==> config.mk <==
export PLATFORM = asap7
export DESIGN_NAME = ldst_unit
export DESIGN_NICKNAME = d
export VERILOG_FILES = /design/src/rtl/ldst_unit.sv
export SDC_FILE = /design/constraint.sdc
export NUM_CORES = 1
export LEC_CHECK = 0
export ABC_AREA = 1
export BUFFER_PORTS_ARGS = -buffer_cell BUFx4_ASAP7_75t_R
export CAP_MARGIN = 30
export CELL_PAD_IN_SITES_DETAIL_PLACEMENT = 0
export CELL_PAD_IN_SITES_GLOBAL_PLACEMENT = 2
export CORE_MARGIN = 1.5
export CORE_UTILIZATION = 35
export CORNER = BC
export DETAILED_ROUTE_END_ITERATION = 10
export PLACE_DENSITY_LB_ADDON = 0.25
export SLEW_MARGIN = 20
export SYNTH_ARGS = -nofsm -noshare
export SYNTH_HDL_FRONTEND = slang
export SYNTH_SLANG_ARGS = --single-unit
==> constraint.sdc <==
# times in ps, capacitances in fF
create_clock -name clk -period 408 [get_ports clk]
set_input_delay 20.4 -clock clk [delete_from_list [all_inputs] [get_ports clk]]
set_output_delay 20.4 -clock clk [all_outputs]
set_load 1 [all_outputs]
==> src/rtl/ldst_unit.sv <==
// ldst_unit: memory stage between the execute stage and the data-memory port.
// Accepts one load/store at a time, drives a word-aligned bus access with byte
// enables and lane-replicated store data, waits out waitrequest, then returns
// a single (sign/zero-extended) writeback response or a one-cycle fault pulse.
module ldst_unit #(
    parameter int AW = 32,
    parameter int DW = 32
) (
    input  logic          clk,
    input  logic          reset,
    // request from execute stage
    input  logic          i_req_valid,
    output logic          o_req_ready,
    input  logic          i_req_is_store,
    input  logic [2:0]    i_req_funct3,
    input  logic [AW-1:0] i_req_addr,
    input  logic [DW-1:0] i_req_wrdata,
    input  logic [4:0]    i_req_rd,
    // writeback response
    output logic          o_resp_valid,
    output logic          o_resp_wb,
    output logic [4:0]    o_resp_rd,
    output logic [DW-1:0] o_resp_data,
    output logic          o_fault,
    // data-memory bus
    output logic [AW-1:0] o_ldst_addr,
    output logic          o_ldst_rd,
    output logic          o_ldst_wr,
    output logic [DW-1:0] o_ldst_wrdata,
    output logic [3:0]    o_ldst_byte_en,
    input  logic [DW-1:0] i_ldst_rddata,
    input  logic          i_ldst_waitrequest
);

    typedef enum logic [2:0] {
        S_IDLE,
        S_ACCESS,
        S_RDATA,
        S_RESP,
        S_FAULT
    } state_t;

    state_t state_q, state_d;

    // latched request (only meaningful while a request is in flight)
    logic          is_store_q;
    logic [2:0]    funct3_q;
    logic [AW-1:0] addr_q;
    logic [DW-1:0] wrdata_q;
    logic [3:0]    be_q;
    logic [4:0]    rd_q;

    // response registers, held between responses
    logic [DW-1:0] resp_data_q;
    logic [4:0]    resp_rd_q;

    logic accept;
    logic access_done;

    // funct3 encodings legal for the request type
    function automatic logic req_legal(input logic is_store, input logic [2:0] f3);
        logic ok;
        if (is_store) begin
            ok = (f3 == 3'b000) || (f3 == 3'b001) || (f3 == 3'b010);
        end else begin
            ok = (f3 == 3'b000) || (f3 == 3'b001) || (f3 == 3'b010) ||
                 (f3 == 3'b100) || (f3 == 3'b101);
        end
        return ok;
    endfunction

    // natural alignment: halves on even bytes, words on 4-byte boundaries
    function automatic logic req_aligned(input logic [2:0] f3, input logic [1:0] a);
        logic ok;
        case (f3[1:0])
            2'b01:   ok = (a[0] == 1'b0);
            2'b10:   ok = (a == 2'b00);
            default: ok = 1'b1;
        endcase
        return ok;
    endfunction

    // active byte lanes for the access size and byte offset
    function automatic logic [3:0] byte_enable(input logic [2:0] f3, input logic [1:0] a);
        logic [3:0] be;
        case (f3[1:0])
            2'b00:   be = 4'b0001 << a;
            2'b01:   be = 4'b0011 << a;
            default: be = 4'b1111;
        endcase
        return be;
    endfunction

    // replicate store data across lanes so the enabled lanes carry it
    function automatic logic [DW-1:0] store_data(input logic [2:0] f3, input logic [DW-1:0] d);
        logic [DW-1:0] r;
        case (f3[1:0])
            2'b00:   r = {4{d[7:0]}};
            2'b01:   r = {2{d[15:0]}};
            default: r = d;
        endcase
        return r;
    endfunction

    // pick the addressed lane out of the bus word and extend it
    function automatic logic [DW-1:0] load_extend(input logic [2:0] f3, input logic [1:0] a,
                                                  input logic [DW-1:0] rdata);
        logic [DW-1:0] lane;
        logic [DW-1:0] r;
        lane = rdata >> {a, 3'b000};
        case (f3)
            3'b000:  r = {{(DW-8){lane[7]}}, lane[7:0]};
            3'b001:  r = {{(DW-16){lane[15]}}, lane[15:0]};
            3'b100:  r = {{(DW-8){1'b0}}, lane[7:0]};
            3'b101:  r = {{(DW-16){1'b0}}, lane[15:0]};
            default: r = rdata;
        endcase
        return r;
    endfunction

    assign accept      = i_req_valid && (state_q == S_IDLE);
    assign access_done = (state_q == S_ACCESS) && !i_ldst_waitrequest;

    // state register
    always_ff @(posedge clk) begin
        if (reset) begin
            state_q <= S_IDLE;
        end else begin
            state_q <= state_d;
        end
    end

    // next-state logic
    always_comb begin
        state_d = state_q;
        case (state_q)
            S_IDLE: begin
                if (i_req_valid) begin
                    if (req_legal(i_req_is_store, i_req_funct3) &&
                        req_aligned(i_req_funct3, i_req_addr[1:0])) begin
                        state_d = S_ACCESS;
                    end else begin
                        state_d = S_FAULT;
                    end
                end
            end
            S_ACCESS: begin
                if (!i_ldst_waitrequest) begin
                    state_d = is_store_q ? S_RESP : S_RDATA;
                end
            end
            S_RDATA: state_d = S_RESP;
            S_RESP:  state_d = S_IDLE;
            S_FAULT: state_d = S_IDLE;
            default: state_d = S_IDLE;
        endcase
    end

    // latch the request on acceptance; bus fields stay frozen through any stall
    always_ff @(posedge clk) begin
        if (accept) begin
            is_store_q <= i_req_is_store;
            funct3_q   <= i_req_funct3;
            addr_q     <= i_req_addr;
            wrdata_q   <= store_data(i_req_funct3, i_req_wrdata);
            be_q       <= byte_enable(i_req_funct3, i_req_addr[1:0]);
            rd_q       <= i_req_rd;
        end
    end

    // response registers change only on entry to RESP; stores report rd=0/data=0
    always_ff @(posedge clk) begin
        if (reset) begin
            resp_data_q <= '0;
            resp_rd_q   <= '0;
        end else if (state_q == S_RDATA) begin
            resp_data_q <= load_extend(funct3_q, addr_q[1:0], i_ldst_rddata);
            resp_rd_q   <= rd_q;
        end else if (access_done && is_store_q) begin
            resp_data_q <= '0;
            resp_rd_q   <= '0;
        end
    end

    // outputs decoded from state; bus fields are zero outside ACCESS
    always_comb begin
        o_req_ready    = 1'b0;
        o_resp_valid   = 1'b0;
        o_resp_wb      = 1'b0;
        o_fault        = 1'b0;
        o_ldst_rd      = 1'b0;
        o_ldst_wr      = 1'b0;
        o_ldst_addr    = '0;
        o_ldst_wrdata  = '0;
        o_ldst_byte_en = 4'b0000;
        case (state_q)
            S_IDLE: o_req_ready = 1'b1;
            S_ACCESS: begin
                o_ldst_rd      = !is_store_q;
                o_ldst_wr      = is_store_q;
                o_ldst_addr    = {addr_q[AW-1:2], 2'b00};
                o_ldst_byte_en = be_q;
                o_ldst_wrdata  = is_store_q ? wrdata_q : '0;
            end
            S_RESP: begin
                o_resp_valid = 1'b1;
                o_resp_wb    = !is_store_q && (rd_q != 5'd0);
            end
            S_FAULT: o_fault = 1'b1;
            default: ;
        endcase
    end

    assign o_resp_data = resp_data_q;
    assign o_resp_rd   = resp_rd_q;

endmodule

==> impl_metrics.json, run 1 <==
{
  "outcome": "complete, no violations",
  "endpoint_kind": "register",
  "finalCritPeriodShare_pct": 69.1,
  "tritoncts": "done",
  "ios": 220,
  "place_inst": 1082,
  "grtUsagem3_pct": 16.0,
  "maxSlewHeadroom_pct": 45.4,
  "viasPerCell": 6.11,
  "initial_core_util_pct": 35.7,
  "hp-class": "in2reg",
  "cp.required_ps": 464,
  "regArea_um2": 34.1,
  "multi_input_area_um2": 51.5,
  "die_area_um2": 380,
  "numCtsBuffers": 17,
  "cts.sinks": 117,
  "grt-ovfl-total": 0,
  "synth.area.top_cells": "DFFHQNx1, OAI21x1, NOR2x1",
  "drt_iter0_drc": 99,
  "n_antenna_cell": 0,
  "post_cts_resized": 0,
  "instances_no_fill": 1332,
  "ys_warn_count": 1,
  "path_clk_slew_ps": 12,
  "post-dp-hpwl_mm": 1.90,
  "core-area_um2": 267,
  "leakagePower_nw": 87.9,
  "fmax_ghz": 3.55,
  "htree_levels": 4,
  "synth_flop_cell": "DFFHQNx1",
  "root_buffer": "BUFx4",
  "syn_area_per_cell_um2": 0.120,
  "final_util_pct": 52.1,
  "min_period_ps": 282,
  "rows": 60,
  "ys_seq_elements": 117,
  "ir_drop_mv": 5.05,
  "routed_wl_mm": 2.63,
  "netlist-cell-type-count": 27,
  "r2r_slack_ps": 126,
  "drc": 0,
  "yosysTopAreaCell": "DFFHQNx1",
  "grt_pass1_wl_mm": 4.12,
  "synth_area_um2": 95.3,
  "vias": 8143,
  "maxCapViolations": 0,
  "area.growth.synth_to_final_pct": 45.7,
  "dr.pass1.iters": 3,
  "nFillCells": 1499,
  "die-width_um": 19.5,
  "grt_pass1_vias": 7901,
  "skew_ps": 3.79,
  "setup_violations": 0,
  "synth_top_area_share_pct": 35.8,
  "finish.net_count": 1308,
  "die_y_um": 19.5,
  "startpoint_type": "register",
  "grtUsageTotal_pct": 8.35,
  "portBuffers": 217,
  "use_m2_pct": 18.1,
  "grt_max_degree": 49,
  "crit_fanout": 36,
  "synth_common_cells": "NOR2x1, DFFHQNx1, OAI21x1, INVx1, AO21x1",
  "cp.arrival_ps": 338,
  "post_drt_wl_per_cell_um": 1.98,
  "ant_nets": 0,
  "grt_busiest_layer": "M2",
  "cts_buffer_depth": 2,
  "hold_viol": 0,
  "netlist_instances": 796,
  "slew_violations": 0,
  "critPathKind": "reg2reg",
  "power_density_mw_per_mm2": 14200,
  "finalSetupTns_ps": 0,
  "gp_routability_congestion": 0.545,
  "rsz0062_at_grt": "false",
  "m4_usage_pct": 4.47,
  "ys_seq_area_share_pct": 35.8,
  "insertion_delay_ps": 61,
  "synthArstFlopShare_pct": 0,
  "drive_gt1_share_pct": 47.4,
  "tightest_slew_ps": 175,
  "place_area_um2": 116,
  "final_area_um2": 139,
  "post-synth-top-count-cell": "NOR2x1"
}
[layout by cell type (no fill, tap or decap), drive strengths merged]
cell and instances:
TIELO 2, OR3 1, NOR2 130, INV 101, OAI21 97, OA21 39
DFFHQN 117, CKINVDC 4, AOI21 54, AO221 1, OR5 1, AO21 88
AND2 42, NOR3 1, OA211 8, NAND2 37, BUF 464, AND3 25
[layout make-up]
class	count	share of cell area, %
inverter	94	3.03
timing repair buffer	443	28.0
sequential	117	24.6
clock buffer	21	3.31
multi-input combinational	524	37.1
clock inverter	11	1.48
tie	2	0.0630
tap	120	2.52
[logic make-up after synthesis]
family                 after synthesis  synth area share [%]
AO/OA/AOI/OAI                      287                  31.9
buffers and inverters              154                  10.1
flip-flops                         117                  35.8
other                                1                0.0459
AND/OR/NAND/NOR                    237                  22.2
[power by group]
| group | internal, mW | switching, mW |
|---|---|---|
| Sequential | 0.605 | 0.0906 |
| Clock | 0.342 | 0.231 |
| Combinational | 0.351 | 0.348 |
| Total | 1.30 | 0.670 |
[routing by layer]
| metal | vias up | wire length, um |
|---|---|---|
| M1 | 3375 | - |
| M2 | 4244 | 1030 |
| M3 | 403 | 1220 |
| M4 | 121 | 265 |
| M5 | 0 | 116 |
| M6 | 0 | 0 |
| M7 | - | 0 |
[stage by stage]
stage / setup WS (ps) / power (mW) / hold WS, ps
2_1_floorplan: 234 / 1.21 / 24.0
3_3_place_gp: 146 / 1.33 / 36.4
3_5_place_dp: 143 / 1.33 / 36.8
4_1_cts: 127 / 1.98 / 0.180
5_1_grt: 116 / 2.03 / 0.161
6_report: 126 / 1.97 / 2.24
[state kept, by name, summed over array words and instances (netlist names)]
register / cells
funct3_q: 3
rd_q: 5
be_q: 4
o_resp_data: 32
wrdata_q: 32
o_resp_rd: 5
addr_q: 32
is_store_q: 1
state_q: 3
[final timing paths]
| check | from | end | depth (start not counted) |
|---|---|---|---|
| hold / removal | i_req_wrdata[8] | wrdata_q[8]$_DFFE_PP_ | 5 |
| hold reg to reg | be_q[0]$_SDFFCE_PN1P_ | be_q[0]$_SDFFCE_PN1P_ | 1 |
| setup reg to reg | state_q[0]$_SDFFE_PP0P_ | addr_q[23]$_DFFE_PP_ | 7 |
| setup / recovery | state_q[0]$_SDFFE_PP0P_ | addr_q[23]$_DFFE_PP_ | 7 |
[what timing repair did]
item | in CTS | in global routing
endpoints found under the hold margin | 108 | 2
hold buffers | 215 | 3
setup buffers | 0 | 0
[worst max-delay path: stages (launching register included)]
cell and delay (ps):
DFFHQNx1 47, AND3x1 65, NAND2x2 13, INVx2 50, BUFx6f 35, NOR2x1 12, AO21x1 17, BUFx2 14
No activity file was read; power rests on OpenSTA's default activity.
==> run 2, diff against run 1 <==
Settings changed: ABC_AREA 1 to 0, CORE_UTILIZATION 35 to 29.
Clock period 408 ps to 230 ps, I/O delays scaled along.
==> run 2 against run 1 <==
Global-route usage shrank 0.84 points. Sequential power up 64%. Worst hold slack better by 0.16 ps. Routed wire length grew 0.80%. Sequential cell count is the same. Worst setup slack worse by 130 ps. Total power is 61% higher.
==> impl_metrics.json, run 2 <==
{
  "outcome": "complete, no violations",
  "endpoint_kind": "output port",
  "place_area_um2": 108,
  "n_antenna_cell": 0,
  "numCtsBuffers": 17,
  "dr.pass1.iters": 5,
  "startpoint_type": "register",
  "die_area_um2": 406,
  "rows": 63,
  "routed_wl_mm": 2.65,
  "regArea_um2": 34.1,
  "skew_ps": 2.90,
  "pwr-share-seq_pct": 36.0,
  "ys_warn_count": 1,
  "synth_area_um2": 85.2,
  "min_from": "i_req_addr[3]",
  "cp.required_ps": 219,
  "synth_common_cells": "DFFHQNx1, NOR2x1, INVx1, AO21x1, NAND2x1",
  "m4_usage_pct": 3.18,
  "final_area_um2": 140,
  "final_util_pct": 48.0,
  "drt_iter0_drc": 148,
  "min_period_ps": 230,
  "synthArstFlopShare_pct": 0,
  "cts.sinks": 117,
  "grtUsagem3_pct": 15.3,
  "cp.arrival_ps": 218,
  "post_drt_wl_per_cell_um": 2.02,
  "drc": 0,
  "vias": 8144,
  "power_frac_clock_pct": 33.9,
  "yosysTopAreaCell": "DFFHQNx1",
  "maxCapViolations": 0,
  "setup_violations": 0,
  "path_cells": "INVx3, OR3x1, BUFx3, BUFx16f, NOR2x2, BUFx4",
  "cp-startpoint": "state_q[1]$_SDFFE_PP0P_",
  "cpPeakStageDelay_ps": 45,
  "tightest_slew_ps": 100,
  "finish.net_count": 1285,
  "viasPerCell": 6.19,
  "die_y_um": 20.1,
  "net-switching-power_mw": 0.932,
  "finalSetupTns_ps": 0,
  "gp_routability_congestion": 0.552,
  "path_buf_inv": 4,
  "initial_core_util_pct": 29.3,
  "ys_seq_elements": 117,
  "critPathKind": "reg2out",
  "post-synth-top-count-cell": "DFFHQNx1",
  "layout_common_cells": "BUFx2, BUFx4, DFFHQNx1",
  "ant_nets": 0,
  "post-dp-hpwl_mm": 1.90,
  "cts_buffer_depth": 2,
  "drive_gt1_share_pct": 58.3,
  "r2r-start": "state_q[1]$_SDFFE_PP0P_",
  "power_mw": 3.17,
  "grtUsageTotal_pct": 7.52,
  "post-place-ws_ps": 31.2,
  "crit_slowest_cell": "DFFHQNx2",
  "layout_commonest_cell": "BUFx2",
  "synth.area.top_cells": "DFFHQNx1, NOR2x1, AO21x1",
  "multi_input_area_um2": 44.6,
  "ir_drop_mv": 6.22,
  "synth_flop_cell": "DFFHQNx1",
  "htree_levels": 4,
  "portBuffers": 217,
  "root_buffer": "BUFx4",
  "grt_busiest_layer": "M2",
  "tritoncts": "done",
  "instances_no_fill": 1315,
  "grt-ovfl-total": 0,
  "rsz0062_at_grt": "true",
  "finalCritPeriodShare_pct": 99.8,
  "switching_share_pct": 29.4,
  "hold_viol": 0,
  "ys_seq_area_share_pct": 40.0,
  "maxSlewHeadroom_pct": 68.7,
  "use_m2_pct": 15.5,
  "hp-class": "in2reg",
  "netlist-cell-type-count": 34,
  "insertion_delay_ps": 61,
  "syn_area_per_cell_um2": 0.126,
  "place_inst": 983,
  "slew_violations": 0,
  "whs_ps": 2.39,
  "cpLargestDelayFamily": "buffers and inverters",
  "synth_top_area_share_pct": 40.0,
  "path_clk_slew_ps": 14,
  "power_density_mw_per_mm2": 22700,
  "fmax_ghz": 4.35,
  "grt_pass1_vias": 7711,
  "fin_ws_ps": 0.358,
  "grt_pass1_wl_mm": 3.92,
  "grt_max_degree": 54,
  "p_comb_share_pct": 30.1,
  "netlist_instances": 674,
  "core-area_um2": 291,
  "crit_fanout": 9,
  "nFillCells": 1547,
  "die-width_um": 20.1,
  "ios": 220,
  "leakagePower_nw": 91.9,
  "p_int_mw": 2.24,
  "area.growth.synth_to_final_pct": 64.0
}
[run 2: changes by cell type after synthesis, sizes merged, moves of 12 or more]
| cell | before | now |
|---|---|---|
| AND2 | 42 | 29 |
| OA211 | 8 | 28 |
| AND3 | 25 | 11 |
| AO21 | 88 | 67 |
| OA21 | 39 | 10 |
| OAI21 | 97 | 1 |
| INV | 94 | 76 |
| AO32 | 0 | 17 |
| OR3 | 1 | 20 |
| NOR2 | 130 | 115 |
| AOI21 | 54 | 30 |
| OR4 | 0 | 12 |
[run 2: logic make-up (layout without fill, tap and decap cells)]
kind of cell | count (synthesis) | count (layout) | share of synthesized area, %
other cells | 1 | 2 | 0.0513
flops | 117 | 117 | 40.0
compound gates | 183 | 183 | 23.9
simple gates | 245 | 245 | 26.5
buf+inv | 128 | 642 | 9.48
[run 2: repair_timing]
item	in CTS	in global routing
cloned	1	3
pin swaps	1	8
setup endpoints to repair	68	53
gates resized for setup	19	45
setup buffers	6	1
endpoints found under the hold margin	111	43
hold buffers	205	84
[run 2: layout make-up]
cell class	count	area share (%)
timing repair buffer	534	34.0
clock buffer	23	3.80
clock inverter	9	0.783
sequential	117	24.4
inverter	76	2.43
tie	2	0.0626
tap	126	2.63
multi-input combinational	428	31.9
[run 2: final timing paths]
check	end	slack (ps)	cells past startpoint
max	o_ldst_addr[4]	0.4	6
min	addr_q[3]$_DFFE_PP_	2	5
max reg2reg	addr_q[25]$_DFFE_PP_	6	7
min reg2reg	wrdata_q[12]$_DFFE_PP_	38	1
[run 2: metal layers]
layer | part of all wire [%] | wire length (um)
M2 | 37 | 982
M3 | 49 | 1290
M4 | 9.1 | 242
M5 | 5.3 | 140
M6 | 0 | 0
M7 | 0 | 0
[run 2: worst min-delay path: cells and delay by family]
family          cells  cell delay, ps
compound gates      1              14
buf+inv             4              52
[run 2: power by group through the flow]
stage	combinational [mW]	clock (mW)	sequential, mW
after floorplan	0.553	0	1.13
after global placement	0.736	0	1.15
after detailed placement	0.742	0	1.15
after CTS	0.892	1.08	1.13
after global routing	0.997	1.11	1.15
final	0.955	1.08	1.14
==> run 3, diff against run 2 <==
Settings changed: ABC_AREA 0 to 1.
==> run 3 against run 2 <==
The flow now finishes with violations (setup timing). Sequential cell count unchanged. Design area up 6.3%. Highest routed layer unchanged. Largest power group is now combinational cells. Largest cell class is now multi-input combinational cells. Sequential share of layout area down 1.5 points.
==> impl_metrics.json, run 3 (synthesis gave the netlist of run 1 again) <==
{
  "final_area_um2": 148,
  "min_to": "o_resp_data[18]$_SDFFE_PP0P_",
  "final_util_pct": 46.1,
  "cp.required_ps": 219,
  "insertion_delay_ps": 61,
  "crit_slowest_cell": "DFFHQNx1",
  "rsz0062_at_grt": "true",
  "rows": 66,
  "grtUsagem3_pct": 14.5,
  "n_antenna_cell": 0,
  "cp.arrival_ps": 219,
  "place_area_um2": 118,
  "die_y_um": 21.1,
  "ir_drop_mv": 6.77,
  "cpLargestDelayFamily": "buffers and inverters",
  "area.growth.synth_to_final_pct": 55.8,
  "finalCritPeriodShare_pct": 100,
  "portBuffers": 217,
  "startpoint_type": "register",
  "grt_max_degree": 49,
  "grt-ovfl-total": 0,
  "skew_ps": 2.90,
  "path_clk_slew_ps": 12,
  "finish.net_count": 1410,
  "endpoint_kind": "output port",
  "violations": "setup timing",
  "cts.sinks": 117,
  "critPathKind": "reg2out",
  "dr.pass1.iters": 2,
  "m4_usage_pct": 3.45,
  "grt_pass1_vias": 8214,
  "instances_no_fill": 1446,
  "ios": 220,
  "r2r-start": "addr_q[0]$_DFFE_PP_",
  "ant_nets": 0,
  "min_period_ps": 230,
  "cts_buffer_depth": 2,
  "rr_worst_depth": 8,
  "hp-class": "in2reg",
  "path_cells": "INVx2, OR3x2, BUFx6f, BUFx8, NOR2x1, BUFx4",
  "finalSetupTns_ps": -0.775,
  "worst_r2r_endpoint": "o_resp_data[21]$_SDFFE_PP0P_",
  "cpPeakStageDelay_ps": 42,
  "drt_iter0_drc": 89,
  "vias": 8788,
  "tritoncts": "done",
  "initial_core_util_pct": 29.6,
  "hold_viol": 0,
  "fmax_ghz": 4.34,
  "path_buf_inv": 4,
  "numCtsBuffers": 17,
  "grt_busiest_layer": "M2",
  "root_buffer": "BUFx4",
  "slew_violations": 0,
  "die-width_um": 21.1,
  "post_drt_wl_per_cell_um": 2.04,
  "routed_wl_mm": 2.94,
  "min_from": "i_ldst_rddata[18]",
  "grtUsageTotal_pct": 7.70,
  "power_density_mw_per_mm2": 24200,
  "hold_depth": 6,
  "layout_commonest_cell": "BUFx2",
  "outcome": "finished, violations left",
  "r2r_slack_ps": 9,
  "layout_common_cells": "BUFx2, BUFx4, DFFHQNx1",
  "fin_ws_ps": -0.453,
  "maxSlewHeadroom_pct": 72.0,
  "gp_routability_congestion": 0.557,
  "leakagePower_nw": 96.8,
  "whs_ps": 1.22,
  "htree_levels": 4,
  "die_area_um2": 446,
  "crit_fanout": 18,
  "maxCapViolations": 0,
  "viasPerCell": 6.08,
  "drive_gt1_share_pct": 52.6,
  "grt_pass1_wl_mm": 4.39,
  "use_m2_pct": 17.3,
  "drc": 0,
  "place_inst": 1109,
  "post-dp-hpwl_mm": 2.07,
  "setup_violations": 2,
  "tightest_slew_ps": 89.7,
  "core-area_um2": 322
}
[run 3: cell type report]
cell class,count,area [um2]
clock buffers,21,4.55
clock inverters,11,1.24
fillers,1750,174
inverters,94,4.30
multi-input cells,524,52.3
flip-flops and latches,117,34.1
well taps,132,3.85
tie cells,2,0.0875
repair buffers,544,47.8
repair inverters,1,0.146
[run 3: report_power, final]
group / switching [mW] / internal, mW
Combinational: 0.691 / 0.698
Sequential: 0.138 / 1.07
Clock: 0.393 / 0.593
[run 3: repair_timing]
| action | in CTS | in global routing |
|---|---|---|
| hold buffers | 231 | 64 |
| hold endpoints to repair | 112 | 51 |
| setup buffers | 2 | 5 |
| gates resized for setup | 7 | 43 |
| pin swaps | 0 | 1 |
| setup endpoints to repair | 66 | 67 |
| cloned | 0 | 3 |
[run 3: worst max path at each step]
stage | from | endpoint | slack, ps | cells after the start
2_1_floorplan | state_q[2]$_SDFFE_PP0P_ | o_resp_data[27]$_SDFFE_PP0P_ | 56 | 8
3_3_place_gp | addr_q[0]$_DFFE_PP_ | o_resp_data[30]$_SDFFE_PP0P_ | 31 | 7
3_5_place_dp | addr_q[0]$_DFFE_PP_ | o_resp_data[30]$_SDFFE_PP0P_ | 28 | 7
4_1_cts | state_q[1]$_SDFFE_PP0P_ | o_ldst_addr[9] | -0.3 | 5
5_1_grt | state_q[1]$_SDFFE_PP0P_ | o_ldst_addr[27] | -9 | 6
6_report | state_q[1]$_SDFFE_PP0P_ | o_ldst_byte_en[2] | -0.5 | 6
[run 3: through the flow]
step / setup slack [ps] / power (mW)
floorplan: 56.5 / 2.14
global placement: 30.5 / 2.39
detailed placement: 28.1 / 2.38
CTS: -0.324 / 3.53
global route: -8.90 / 3.71
finish: -0.453 / 3.59
[run 3: tightest hold or removal path, delay by kind of cell]
kind / cells / cell delay, ps
AOI/OAI and AO/OA: 2 / 17
and+or+nand+nor: 1 / 9
buffers and inverters: 3 / 36
[run 3: routing by layer]
layer	routed length, um	vias up
M3	1350	442
M7	0	-
M4	246	121
M1	-	3579
M5	118	0
M2	1230	4646
M6	0	0
